`src/rtl/gpio_pad_pkg.sv`:
```
// gpio_pad_pkg: shared state, drive-mode and pad config types for the GPIO pad sequencer
package gpio_pad_pkg;

    typedef enum logic [2:0] {
        OFF,
        PWR_EN,
        HOLD_REL,
        IDLE,
        TRI,
        APPLY,
        RESTORE,
        HOLD
    } state_t;

    localparam logic [2:0] DM_HIZ    = 3'b000;
    localparam logic [2:0] DM_INPUT  = 3'b001;
    localparam logic [2:0] DM_STRONG = 3'b110;

    typedef struct packed {
        logic [2:0] dm;
        logic       oe;
        logic       inp_dis;
        logic       slow;
        logic       vtrip;
    } pad_cfg_t;

    localparam pad_cfg_t CFG_RST = '{dm: DM_HIZ, oe: 1'b0, inp_dis: 1'b1, slow: 1'b0, vtrip: 1'b0};

endpackage

```
`src/rtl/gpio_pad_seq_ctrl_in_sync.sv`:
```
// gpio_in_sync: two-flop synchroniser for pad IN with registered edge pulses
module gpio_in_sync (
    input  logic clock,
    input  logic reset_n,
    input  logic pad_in,
    output logic in_sync,
    output logic in_rise,
    output logic in_fall
);

    logic meta, prev;

    // sync chain, previous-value flop and registered edge compares
    always_ff @(posedge clock or negedge reset_n) begin
        if (!reset_n) begin
            meta    <= 1'b0;
            in_sync <= 1'b0;
            prev    <= 1'b0;
            in_rise <= 1'b0;
            in_fall <= 1'b0;
        end else begin
            meta    <= pad_in;
            in_sync <= meta;
            prev    <= in_sync;
            in_rise <= in_sync & ~prev;
            in_fall <= ~in_sync & prev;
        end
    end

endmodule

```
`src/rtl/gpio_pad_seq_ctrl.sv`:
```
// gpio_pad_seq_ctrl: power-up and glitch-free reconfiguration sequencer for one GPIOv2 pad
module gpio_pad_seq_ctrl
    import gpio_pad_pkg::*;
#(
    parameter int EN_CYCLES = 16,
    parameter int SW_CYCLES = 4,
    parameter int CNT_W     = 8
) (
    input  logic       clock,
    input  logic       reset_n,
    input  logic       cfg_valid,
    output logic       cfg_ready,
    input  logic [2:0] cfg_dm,
    input  logic       cfg_oe,
    input  logic       cfg_inp_dis,
    input  logic       cfg_slow,
    input  logic       cfg_vtrip,
    input  logic       hold_req,
    input  logic       out_data,
    output logic [2:0] pad_dm,
    output logic       pad_oe_n,
    output logic       pad_inp_dis,
    output logic       pad_slow,
    output logic       pad_vtrip_sel,
    output logic       pad_enable_h,
    output logic       pad_hld_h_n,
    output logic       pad_out,
    input  logic       pad_in,
    output logic       in_sync,
    output logic       in_rise,
    output logic       in_fall,
    output logic       busy
);

    localparam logic [CNT_W-1:0] EN_LD = CNT_W'(EN_CYCLES - 1);
    localparam logic [CNT_W-1:0] SW_LD = CNT_W'(SW_CYCLES - 1);

    state_t           state, state_n;
    logic [CNT_W-1:0] cnt, cnt_ld;
    logic             accept, done;
    pad_cfg_t         shadow, cur;

    // next state, handshake and the delay to load when a state is entered
    always_comb begin
        state_n = state;
        accept  = 1'b0;
        done    = cnt == '0;
        case (state)
            OFF:      state_n = PWR_EN;
            PWR_EN:   state_n = done ? HOLD_REL : PWR_EN;
            HOLD_REL: state_n = done ? IDLE : HOLD_REL;
            IDLE: begin
                accept  = !hold_req && cfg_valid;
                state_n = hold_req ? HOLD : (cfg_valid ? TRI : IDLE);
            end
            TRI:      state_n = done ? APPLY : TRI;
            APPLY:    state_n = done ? RESTORE : APPLY;
            RESTORE:  state_n = IDLE;
            HOLD:     state_n = hold_req ? HOLD : HOLD_REL;
            default:  state_n = OFF;
        endcase
        cnt_ld = state_n == PWR_EN ? EN_LD : SW_LD;
    end

    // state register and down-counter that reloads on every state change
    always_ff @(posedge clock or negedge reset_n) begin
        if (!reset_n) begin
            state <= OFF;
            cnt   <= '0;
        end else begin
            state <= state_n;
            cnt   <= state_n != state ? cnt_ld : (done ? cnt : cnt - 1'b1);
        end
    end

    // shadow capture and staged pad updates: tri-state, switch mode, re-enable
    always_ff @(posedge clock or negedge reset_n) begin
        if (!reset_n) begin
            shadow <= CFG_RST;
            cur    <= CFG_RST;
        end else begin
            if (accept) begin
                shadow <= '{dm: cfg_dm, oe: cfg_oe, inp_dis: cfg_inp_dis, slow: cfg_slow, vtrip: cfg_vtrip};
                cur.oe <= 1'b0;
            end
            if (state == TRI && state_n == APPLY) begin
                cur.dm      <= shadow.dm;
                cur.inp_dis <= shadow.inp_dis;
                cur.slow    <= shadow.slow;
                cur.vtrip   <= shadow.vtrip;
            end
            if (state == RESTORE) cur.oe <= shadow.oe;
        end
    end

    assign pad_dm        = cur.dm;
    assign pad_oe_n      = ~cur.oe;
    assign pad_inp_dis   = cur.inp_dis;
    assign pad_slow      = cur.slow;
    assign pad_vtrip_sel = cur.vtrip;
    assign pad_enable_h  = state != OFF;
    assign pad_hld_h_n   = !(state inside {OFF, PWR_EN, HOLD});
    assign pad_out       = out_data;
    assign cfg_ready     = state == IDLE;
    assign busy          = state != IDLE;

    gpio_in_sync u_in_sync (
        .clock   (clock),
        .reset_n (reset_n),
        .pad_in  (pad_in),
        .in_sync (in_sync),
        .in_rise (in_rise),
        .in_fall (in_fall)
    );

endmodule

```
`config.mk`:
```
export PLATFORM = asap7
export DESIGN_NAME = gpio_pad_seq_ctrl
export DESIGN_NICKNAME = d
export VERILOG_FILES = /design/src/rtl/gpio_pad_pkg.sv /design/src/rtl/gpio_pad_seq_ctrl_in_sync.sv /design/src/rtl/gpio_pad_seq_ctrl.sv
export SDC_FILE = /design/constraint.sdc
export NUM_CORES = 1
export LEC_CHECK = 0
export BUFFER_PORTS_ARGS = -buffer_cell BUFx2_ASAP7_75t_R
export CORE_MARGIN = 2.5
export CORE_UTILIZATION = 50
export CORNER = WC
export CTS_CLUSTER_SIZE = 12
export DETAILED_ROUTE_END_ITERATION = 8
export GPL_TIMING_DRIVEN = 1
export PLACE_DENSITY = 0.78
export SLEW_MARGIN = 20
export SYNTH_ARGS = -nofsm -noshare
export SYNTH_HDL_FRONTEND = slang
export SYNTH_SLANG_ARGS = --single-unit
```
`constraint.sdc`:
```
# times in ps, capacitances in fF
create_clock -name clock -period 330 [get_ports clock]
set_input_delay 33 -clock clock [delete_from_list [all_inputs] [get_ports clock]]
set_output_delay 33 -clock clock [all_outputs]
set_load 3 [all_outputs]
```
; ---- Word-level counts from Yosys, hierarchy flattened
; Index checks and enable logic that the tools add are counted.
[totals]
regBits = 30
inputBits = 13
output_inout_bits = 15
wordCells = 58
[op_classes]
addsub = 1
eq_ne = 12
muxes = 14
bitwise_logic = 5
reduce_logical = 9
[ops]
columns = op, count
row1 = $pmux W3 S8, 1
row2 = $mux W8, 2
row3 = $eq A3 B3 Y1 const B, 5
row4 = $mux W3, 3
row5 = $logic_not A8 Y1, 1
row6 = $sub A8 B1 Y8 const B, 1
row7 = $eq A3 B1 Y1 const B, 2
row8 = $eq A3 B2 Y1 const B, 2
row9 = $reduce_bool A3 Y1, 2
row10 = $mux W1, 5
row11 = $mux W2, 2
row12 = $mux W4, 1
row13 = $logic_not A3 Y1, 1
row14 = $ne A3 B2 Y1 const B, 1
row15 = $ne A3 B3 Y1, 1
row16 = $not A1 Y1, 3
row17 = $and A1 B1 Y1, 2
row18 = $logic_and A1 B1 Y1, 2
row19 = $logic_not A1 Y1, 2
row20 = $ne A2 B1 Y1 const B, 1
row21 = $reduce_bool A2 Y1, 1

; ---- Longest topological paths before layout
; Gate-level depths: netlist of the first run.
[logic_depth]
depth_word = 6
depth_mapped = 7
ltp_nobuf = 4

; ---- Hierarchy
; A second synthesis of the first run with hierarchy kept.
[unflattened]
hier_cells = 147
area_unflattened_um2 = 22.920
[modules_own_cells]
columns = mod, n_inst, cells_per_inst, area_per_inst_um2, seq_area_each_um2
row1 = gpio_pad_seq_ctrl, 1, 135, 20.529, 9.477
row2 = gpio_in_sync, 1, 12, 2.391, 1.895

; ---- Worst setup path after synthesis of the first run
; Ideal clock, no wire load.
[synth_path]
path_type = register -> register
from = register cnt[1]
to = register cur (netlist bit pad_inp_dis)
setup_time_ps = 34.3
arrival_ps = 321.7
t_required_ps = 295.7
slack_ps = -26.0
stages_incl_launch_ff = 6
path_buffers = 2
synth_period_minus_slack_ps = 356.0
cell_sequence = DFFASRHQNx1 AND4x1 BUFx6f AND5x2 BUFx12f OA21x2
[synth_between]
elab_chain_cells = 5
word_cells_on_any_way = 8
classes_between = eq/ne: 1 / mux: 5 / reduce/logical: 2
[synth_lines]
columns = item, line
row1 = from (decl), gpio_pad_seq_ctrl.sv:39  ; logic [CNT_W-1:0] cnt, cnt_ld;
row2 = from (signal assigned), gpio_pad_seq_ctrl.sv:72  ; cnt <= state_n != state ? cnt_ld : (done ? cnt : cnt - 1'b1);
row3 = $logic_not A8 Y1 *, gpio_pad_seq_ctrl.sv:47  ; done = cnt == '0;
row4 = $mux W2 / $mux W1 (equally long branches), -
row5 = $pmux W3 S8 *, gpio_pad_seq_ctrl.sv:48  ; case (state)
row6 = $eq A3 B3 Y1 *, gpio_pad_seq_ctrl.sv:86  ; if (state == TRI && state_n == APPLY) begin
row7 = $logic_and A1 B1 Y1 *, gpio_pad_seq_ctrl.sv:86
row8 = to (decl), gpio_pad_seq_ctrl.sv:41  ; pad_cfg_t shadow, cur;
; Every way passes the cells marked *; elsewhere a longest branch is shown, timed or not.
; A chain may end at the register's enable or synchronous reset.

; ---- Final worst setup path of the first run
[layout_path]
from = register state[2]
to = output pad_hld_h_n
[layout_between]
elab_chain_cells = 3
word_cells_on_any_way = 5
classes_between = eq/ne: 2 / reduce/logical: 3
[layout_lines]
columns = item, line
row1 = from (decl), gpio_pad_seq_ctrl.sv:38  ; state_t state, state_n;
row2 = from (signal assigned), gpio_pad_seq_ctrl.sv:71  ; state <= state_n;
row3 = $eq A3 B1 Y1 (tied with other cells), gpio_pad_seq_ctrl.sv:102  ; assign pad_hld_h_n = !(state inside {OFF, PWR_EN, HOLD});
row4 = $reduce_bool A3 Y1 *, gpio_pad_seq_ctrl.sv:102
row5 = $logic_not A1 Y1 *, gpio_pad_seq_ctrl.sv:102
row6 = to (decl), gpio_pad_seq_ctrl.sv:26  ; output logic pad_hld_h_n,
; Marked as above.

==> results of run 1 <==
-- synth_stat cells --
| master | count | area, sq um |
|---|---|---|
| BUFx6f | 4 | 0.583 |
| INVx2 | 1 | 0.0583 |
| BUFx2 | 5 | 0.365 |
| NAND2x1 | 13 | 1.14 |
| TIEHIx1 | 1 | 0.0437 |
| AND3x1 | 3 | 0.262 |
| OAI21x1 | 3 | 0.350 |
| OA22x2 | 2 | 0.292 |
| BUFx12f | 2 | 0.525 |
| XNOR2x2 | 4 | 0.642 |
| AO22x1 | 1 | 0.131 |
| BUFx4 | 1 | 0.102 |
| AOI21x1 | 1 | 0.117 |
| XOR2x2 | 2 | 0.321 |
| OAI22x1 | 1 | 0.146 |
| BUFx3 | 2 | 0.175 |
| AND4x1 | 2 | 0.204 |
| AND2x2 | 5 | 0.437 |
| OR4x1 | 1 | 0.102 |
| OA21x2 | 13 | 1.33 |
| NOR2x1 | 11 | 0.962 |
| AND4x2 | 3 | 0.350 |
| OA211x2 | 3 | 0.350 |
| INVx1 | 19 | 0.831 |
| OR3x1 | 2 | 0.175 |
| AO21x1 | 12 | 1.05 |
| AND5x2 | 1 | 0.292 |
| DFFASRHQNx1 | 30 | 11.4 |
-- through the flow --
step	std cells	util	setup WS (ps)	hold WS, ps	power (W)
2_1_floorplan	177	-	-25.0	-9.84	0.000305
6_report	282	0.691	-34.3	4.79	0.000428
3_3_place_gp	256	0.623	0.789	40.0	0.000330
4_1_cts	279	0.677	-32.1	2.83	0.000421
5_1_grt	282	0.691	-49.7	-0.345	0.000443
3_5_place_dp	256	0.623	-5.17	40.2	0.000336
-- registers in the layout (all words and copies together), names as in the netlist --
name and count:
pad_inp_dis 1, pad_vtrip_sel 1, u_in_sync.in_rise 1, cur 1
pad_slow 1, u_in_sync.in_sync 1, cnt 8, shadow 7
u_in_sync.in_fall 1, u_in_sync.prev 1, state 3, u_in_sync.meta 1
pad_dm 3
-- layout make-up --
class                   count  area (sq um)
flip-flops and latches     30          11.4
multi-input cells          83          8.94
clock inverters             1        0.0875
inverters                  20         0.904
tie cells                  30          1.31
well taps                  48          1.40
clock buffers               7         0.744
repair buffers             63          5.21
fillers                   208          13.4
-- path summary, 6_finish.rpt --
kind,startpoint,endpoint
max reg2reg,state[2],pad_dm[0]
min,pad_in,u_in_sync.meta
min in group asynchronous,reset_n,pad_vtrip_sel
max,state[2],pad_hld_h_n
max in group asynchronous,reset_n,state[0]
min reg2reg,u_in_sync.meta,u_in_sync.in_sync
-- cells in the final DEF, fill, tap and decap left out, types with 4 or more instances in the layout --
cell type	count
AO21x1	12
BUFx2	54
BUFx3	7
BUFx6f	7
DFFASRHQNx1	30
INVx1	19
NAND2x1	12
NOR2x1	9
OA21x2	13
TIEHIx1	30
XNOR2x2	4
-- cell families after synthesis --
group,Yosys count
flip-flops,30
other,1
AO/OA/AOI/OAI,36
AND/OR/NAND/NOR,41
XOR/XNOR,6
buffers and inverters,34
-- report_power, final --
group          leakage [nW]  switching [W]  internal (W)
sequential             67.4      0.0000183      0.000118
combinational           229       0.000109      0.000122
clock                  13.7      0.0000295     0.0000311
-- repair_timing --
item                                    in CTS  in global routing
setup buffers                                6                  1
cloned                                       0                  1
hold endpoints to repair                    31                  1
pin swaps                                    7                  9
resized for setup                           13                  9
endpoints found under the setup margin      15                 26
hold buffers                                 9                  1
-- critical path, cell delays in order (launching register included) --
cell,delay [ps]
DFFASRHQNx1,116
BUFx3,43
INVx3,15
BUFx6f,24
OA21x2,32
BUFx6f,26
-- per-layer routing --
layer / wire length [microns] / vias to the layer above
M7: 0 / -
M6: 0 / 0
M4: 48 / 18
M3: 246 / 84
M1: - / 611
M2: 144 / 866
M5: 12 / 0
==> impl.org, run 1 <==
** Run status
- The run finished, with violations left.
- The checks that failed: setup timing.

** Critical path
- Kind of critical path :: register to output pin
- Internal reg-to-reg setup slack :: -30 ps
- The worst setup path is launched from a register.
- Measured in cells, the most critical reg-to-reg path has a length of 5.
- Of all nets on the critical path, the largest fanout is 4.
- Required time at the endpoint of the critical path :: ~300 ps
- For the worst setup path, the data arrival time is 331 ps.
- Type of destination of the critical path :: output pin

** CTS
- Maximum buffer depth of the clock tree :: 2
- Clock tree sinks :: 30
- Number of H-tree branching levels :: 2
- Clock tree from TritonCTS :: done
- The root buffer cell chosen for the clock tree is BUFx2.
- At the later pin of the worst-skew pair, clock insertion delay measures between 70 and 80 ps.
- Total CTS buffers :: 5
- Clock-pin slew was measured on the worst setup and hold paths at about 45 ps.

** Synthesis
- Counting every instance in the synthesized netlist gives between 100 and 150.
- Area of the mapped netlist :: between 20 and 25 sq um
- The synthesized-area fraction occupied by ao, oa, aoi and oai cells came to 0.166.
- Share of synthesized area occupied by flip-flops and latches :: 0.501
- Of the total synthesized cell area, the portion taken by AND, OR, NAND and NOR gates is 0.173.
- Number of synthesized register bits :: 30
- Xor/xnor share of the synthesized area :: 0.0424
- Dividing the synthesized area by the synthesized cell count gives about 0.15 sq um.
- For this run, the number of Yosys warnings is 1.
- After synthesis, the netlist uses 28 different library cells.
- Of the total synthesized cell area, the portion taken by full adders, half adders and majority gates is 0.
- By area, the combinational part of the netlist is dominated by simple AND/OR/NAND/NOR gates.

** GRT
- In the global route stage, M2 resource usage came out at 0.0696.
- GRT Total Usage :: 0.0409
- In the global route stage, M4 resource usage came out at 0.0250.
- Global-route wire length before repair :: around 730 microns
- For this run, global-route usage on M3 was measured as 0.0930.
- M3 is the most crowded layer.
- The via count of the first global-routing pass is 1,528.
- Pin count of the biggest net entering global routing :: 28
- For this run the aggregate overflow at the end of global routing stands at 0.

** Routing
- # DRC :: 0
- The first detailed-routing pass ran for 2 iterations.
- Antenna-violating nets left :: 0
- Number of vias in the routed layout :: ~1,600
- Post-DR wirelength/cell :: 1.60 microns
- Final wirelength :: 452 microns
- Dividing the detail-routed via count by the number of cells gives between 5 and 6.
- After the first detailed-routing iteration, the DRC count stood at 34.

** Timing
- For the final routed database, the setup TNS stands at -371 ps.
- Timing-limited maximum frequency :: roughly 2.7 GHz
- In the finished design, the share of the clock period the worst path needs comes to 1.10.
- Setup repair after global routing could not meet its margin everywhere.
- The max-slew violation total from the final report came to 0.
- Setup violations remaining at the end of the flow were counted as 23.
- For the pin with the worst max-slew slack, the measured transition is between 150 and 200 ps.
- Number of failing hold endpoints at the final stage :: 0
- In this run the tightest slew margin relative to its limit is 0.424.
- The routed design could run at a clock period as short as approximately 360 ps.
- Clock skew :: between 7 and 8 ps
- Setup slack of the critical path after layout :: -34.3 ps

** Floorplanning
- I/O pin count :: 28
- The initialized floorplan defines 24 standard-cell rows.
- Die Outline Area :: roughly 140 sq um
- Measured along the y axis, the die boundary spans 11.7 microns.
- Effective utilization at floorplan :: 0.523
- Core region area :: between 40 and 50 sq um
- Chip Width :: between 10 and 15 microns

** Cells and area
- The area growth from synthesis to layout is 32.0%.
- Share of final-layout standard cells stronger than drive strength 1 :: 0.462
- Final #Nets :: 246
- Area of all placed cells without fillers :: roughly 30 sq um
- Count of antenna diodes in the layout :: 0

** Pwr
- Power Density :: between 10,000 and 15,000 mW/mm^2
- Leak pwr :: 310 nW
- Across the VDD grid, the largest voltage drop is about 2.9 mV.

** Flow run
- The tool flagged a number of max-cap violations equal to 0.

** Placed design
- HPWL after detailed placement :: 346 microns
- At the end of routability-driven placement, the weighted congestion stood at roughly 0.5.
- Summing all placed instances gives a cell area of approximately 27 sq um.
- In this run the tool buffered the top-level ports with 25 buffer cells.

** Hold path
- Cell depth of the worst hold path :: 3
- The worst hold path belongs to the class input pin to register.
Power figures use the tool's default switching activity.
==> inputs of run 2 (changes only) <==
Settings changed: PLACE_DENSITY 0.78 to unset, PLACE_DENSITY_LB_ADDON set to 0.05, SYNTH_HIERARCHICAL set to 1, SYNTH_MINIMUM_KEEP_SIZE set to 0.
==> run 2 against run 1 <==
Net effect: the flow still finishes with violations (setup timing); final cell count increased by 4.6%; via count increased by 1.4%; sequential cell count unchanged; wire length increased by 4.9%; non-clock buffer count increased by 15; first-iteration DRC count decreased by 32%; clock skew decreased by 0.13 ps; critical path depth decreased by 1; fmax decreased by 1.1%.
==> impl.org, run 2 <==
** Timing
- Transition at the pin with the smallest max-transition slack :: ~110 ps
- In the post-route analysis, the smallest setup slack over all paths is -38.4 ps.
- Final setup violation count :: 20
- Of the available clock period, the critical path in the final layout requires 1.12.
- The number of endpoints with negative hold slack in the final report was 0.
- Clock skew :: 7.49 ps
- The smallest clock period supported by the final layout is computed as ~370 ps.
- Derived from the worst setup path, the maximum achievable clock frequency is between 2 and 3 GHz.
- Setup repair after global routing could not meet its margin everywhere.
- Max-slew violations :: 0
- Headroom to the max-slew limit :: 0.661
- Setup total negative slack on the finished layout was measured at -380 ps.

** Cells and area
- Filler cell count :: 217
- Share of final-layout standard cells stronger than drive strength 1 :: 0.551
- Final #Nets :: between 200 and 300
- Register Area :: approximately 11 sq um
- The area growth from synthesis to layout is 39.8%.
- Leaving out fill and tap cells, the most frequent cell in the layout is BUFx2.
- In the layout the commonest cells are BUFx2 (60), DFFASRHQNx1 (30), TIEHIx1 (30).
- The register with the most flip-flops in the final layout is cnt.
- Top Registers :: cnt: 8 flops, shadow: 7 flops
- The multi-input combinational cells in the finished layout cover a total of 9.67 sq um.
- The repair_antennas step left the layout with diodes totalling 0.
- Number of flip-flops under the largest register name :: 8

** CTS
- The clock passes through at most 2 buffers.
- The tree built by TritonCTS fans out to 30 sinks.
- TritonCTS created 5 clock buffers.
- Clk pin slew, worst setup/hold paths :: approximately 43 ps
- Number of H-tree branching levels :: 2
- The tree is rooted in a BUFx2.
- Clock latency on the worst-skew pair :: ~75 ps
- TritonCTS built the clock tree.

** Synthesis
- Share of flip-flops with an asynchronous set or reset :: 1.00
- Number of synthesized register bits :: 30
- Synth Warn # :: 33
- Synthesis instantiated 30 different standard cells from the library.
- Dominant cells by area after synthesis :: DFFASRHQNx1 (50%), OA21x2 (8.0%), NAND2x1 (7.6%), XNOR2x2 (3.5%), INVx1 (3.1%)
- Share of synthesized area occupied by flip-flops and latches :: 0.496
- Each instance of the synthesized netlist takes up on average 0.156 sq um.
- After technology mapping, the gate count stands at 147.
- The share of synthesized area in the top cell type comes to 0.496.
- The most used flip-flop cell after synthesis is DFFASRHQNx1.
- Most numerous cell in the Yosys netlist :: DFFASRHQNx1
- In the synthesized netlist, the cells that appear most often are DFFASRHQNx1 (30), NAND2x1 (20), OA21x2 (18), INVx1 (16).
- Post-synth top area cell :: DFFASRHQNx1
- Area of the mapped netlist :: ~23 sq um

** Critical path
- Arrival time at the worst endpoint :: 335 ps
- Type of destination of the critical path :: output pin
- For the worst flop-to-flop path, the logic depth is 5.
- The worst register-to-register path ends at shadow[4].
- Of all nets on the critical path, the largest fanout is 4.
- Kind of critical path :: register to output pin
- Across all register-to-register paths, the minimum setup slack is -35 ps.
- For the worst setup path, the data required time is around 300 ps.
- Launching point of the worst reg2reg path :: state[0]
- Sort of element at the start of the critical path :: register

** Routing
- The pre-antenna-repair detailed-routing pass consisted of 2 iterations.
- Initial DRC count :: 23
- Antenna-violating nets left :: 0
- After detailed routing, the average wire length per cell comes to about 1.6 microns.
- Number of vias per cell after detailed routing :: around 5.4
- # DRC :: 0
- Routed length on M2 :: approximately 160 microns
- M4 routed WL :: 61 microns
- Number of vias in the routed layout :: ~1,600
- Routed wl M3 :: approximately 230 microns
- Final wirelength :: 474 microns

** Floorplanning
- Core region area :: 43.4 sq um
- Vert. Die Dim :: ~12 microns
- Num rows :: 24
- Measured along the x axis, the die boundary spans 11.8 microns.
- The initial utilization of the core area, before any placement, comes to 0.528.
- The die covers about 140 sq um.
- For this design the top-level I/O count stands at 28.

** Pwr
- Sequential share of power :: 0.306
- Clk pwr share :: 0.137
- VDD sags by at most 3.02 mV.
- Summed over all cells, the static leakage comes to ~350 nW.
- Fraction of power consumed by combinational cells :: 0.557
- Internal power comes to 0.000281 W.
- The analysis attributes to net switching a power of approximately 0.00016 W.
- Net switching fraction of the power :: 0.358
- Total power after layout :: between 0.0004 and 0.0005 W
- Dividing total power by cell area gives a power density of 13,700 mW/mm^2.

** GRT
- The via count of the first global-routing pass is 1,572.
- Entering global routing, the biggest net connects 17 pins.
- Across every metal layer, demand over resource in global routing totals 0.0424.
- Total congestion overflow :: 0
- The first global-routing pass estimated roughly 750 microns of wire.

** Hold path
- WHS Endpoint :: u_in_sync/meta
- Cell depth of the worst hold path :: 3
- Hold Path Origin :: pad_in
- Class of the tightest hold or removal check :: input pin to register

** Placed design
- Number of buffers inserted by port buffering :: 25
- HPWL after detailed placement :: ~320 microns
- Final estimated routing congestion in global placement :: between 0.5 and 0.6

** Run status
- The run finished, with violations left.
- Violated checks :: setup timing

** Flow run
- The tool flagged a number of max-cap violations equal to 0.
==> run 2: how the worst max path moves through the flow <==
stage	endpoint	startpoint	cells past startpoint
after floorplan	pad_inp_dis	cnt[4]	4
after global placement	cnt[5]	state[2]	5
after detailed placement	cnt[4]	state[2]	5
after CTS	pad_enable_h	state[2]	5
after global routing	pad_hld_h_n	state[1]	4
final	pad_hld_h_n	state[1]	4
==> run 2: what timing repair did <==
item                                    in CTS  in global routing
endpoints found under the setup margin      25                 26
endpoints found under the hold margin       26                  0
gates cloned                                 1                  1
hold buffers                                13                  0
gates resized for setup                     22                 18
pin swaps                                    7                 12
setup buffers                               12                  8
==> run 2: layout make-up <==
| type | count | area share |
|---|---|---|
| Inverter | 18 | 0.0278 |
| Tap cell | 48 | 0.0437 |
| Clock buffer | 7 | 0.0241 |
| Multi-Input combinational cell | 84 | 0.302 |
| Sequential cell | 30 | 0.355 |
| Timing Repair Buffer | 78 | 0.207 |
| Tie cell | 30 | 0.0409 |
==> run 2: cells by family (layout without fill, tap and decap cells) <==
kind of cell,count (synthesis),in the layout,share of synthesized area
AOI/OAI and AO/OA,36,36,0.170
DFF,30,30,0.496
other,2,30,0.00382
buffers and inverters,32,103,0.115
and+or+nand+nor,41,42,0.174
xor gates and xnor gates,6,6,0.0420
==> run 2: metrics by stage <==
step	utilization	hold WS [ps]	worst slack [ps]	instance area (sq um)	std cells
final	0.739	5.53	-38.4	32.0	295
after global routing	0.739	1.29	-47.2	32.0	295
after CTS	0.711	3.50	-40.0	30.8	287
after detailed placement	0.628	40.0	-12.8	27.2	254
after global placement	0.628	40.0	-9.01	27.2	254
after floorplan	-	-9.84	-22.3	24.2	175
==> run 2: worst max-delay path: stages (launching register included) <==
cell         delay (ps)
DFFASRHQNx1         115
BUFx6f               42
OR3x1                46
OA21x2               29
BUFx6f               28
==> run 2: layer usage <==
layer  part of all wire  global-route usage
M7                    0                   0
M6                    0                   0
M5                0.055              0.0199
M4                 0.13              0.0247
M3                 0.47              0.0787
M2                 0.34              0.0855
==> run 2: power groups by stage <==
stage	logic (W)	registers [W]	clock network, W
final	0.000244	0.000134	0.0000600
after global routing	0.000256	0.000136	0.0000629
after CTS	0.000224	0.000132	0.0000602
after detailed placement	0.000185	0.000135	0
after global placement	0.000183	0.000135	0
after floorplan	0.000159	0.000135	0
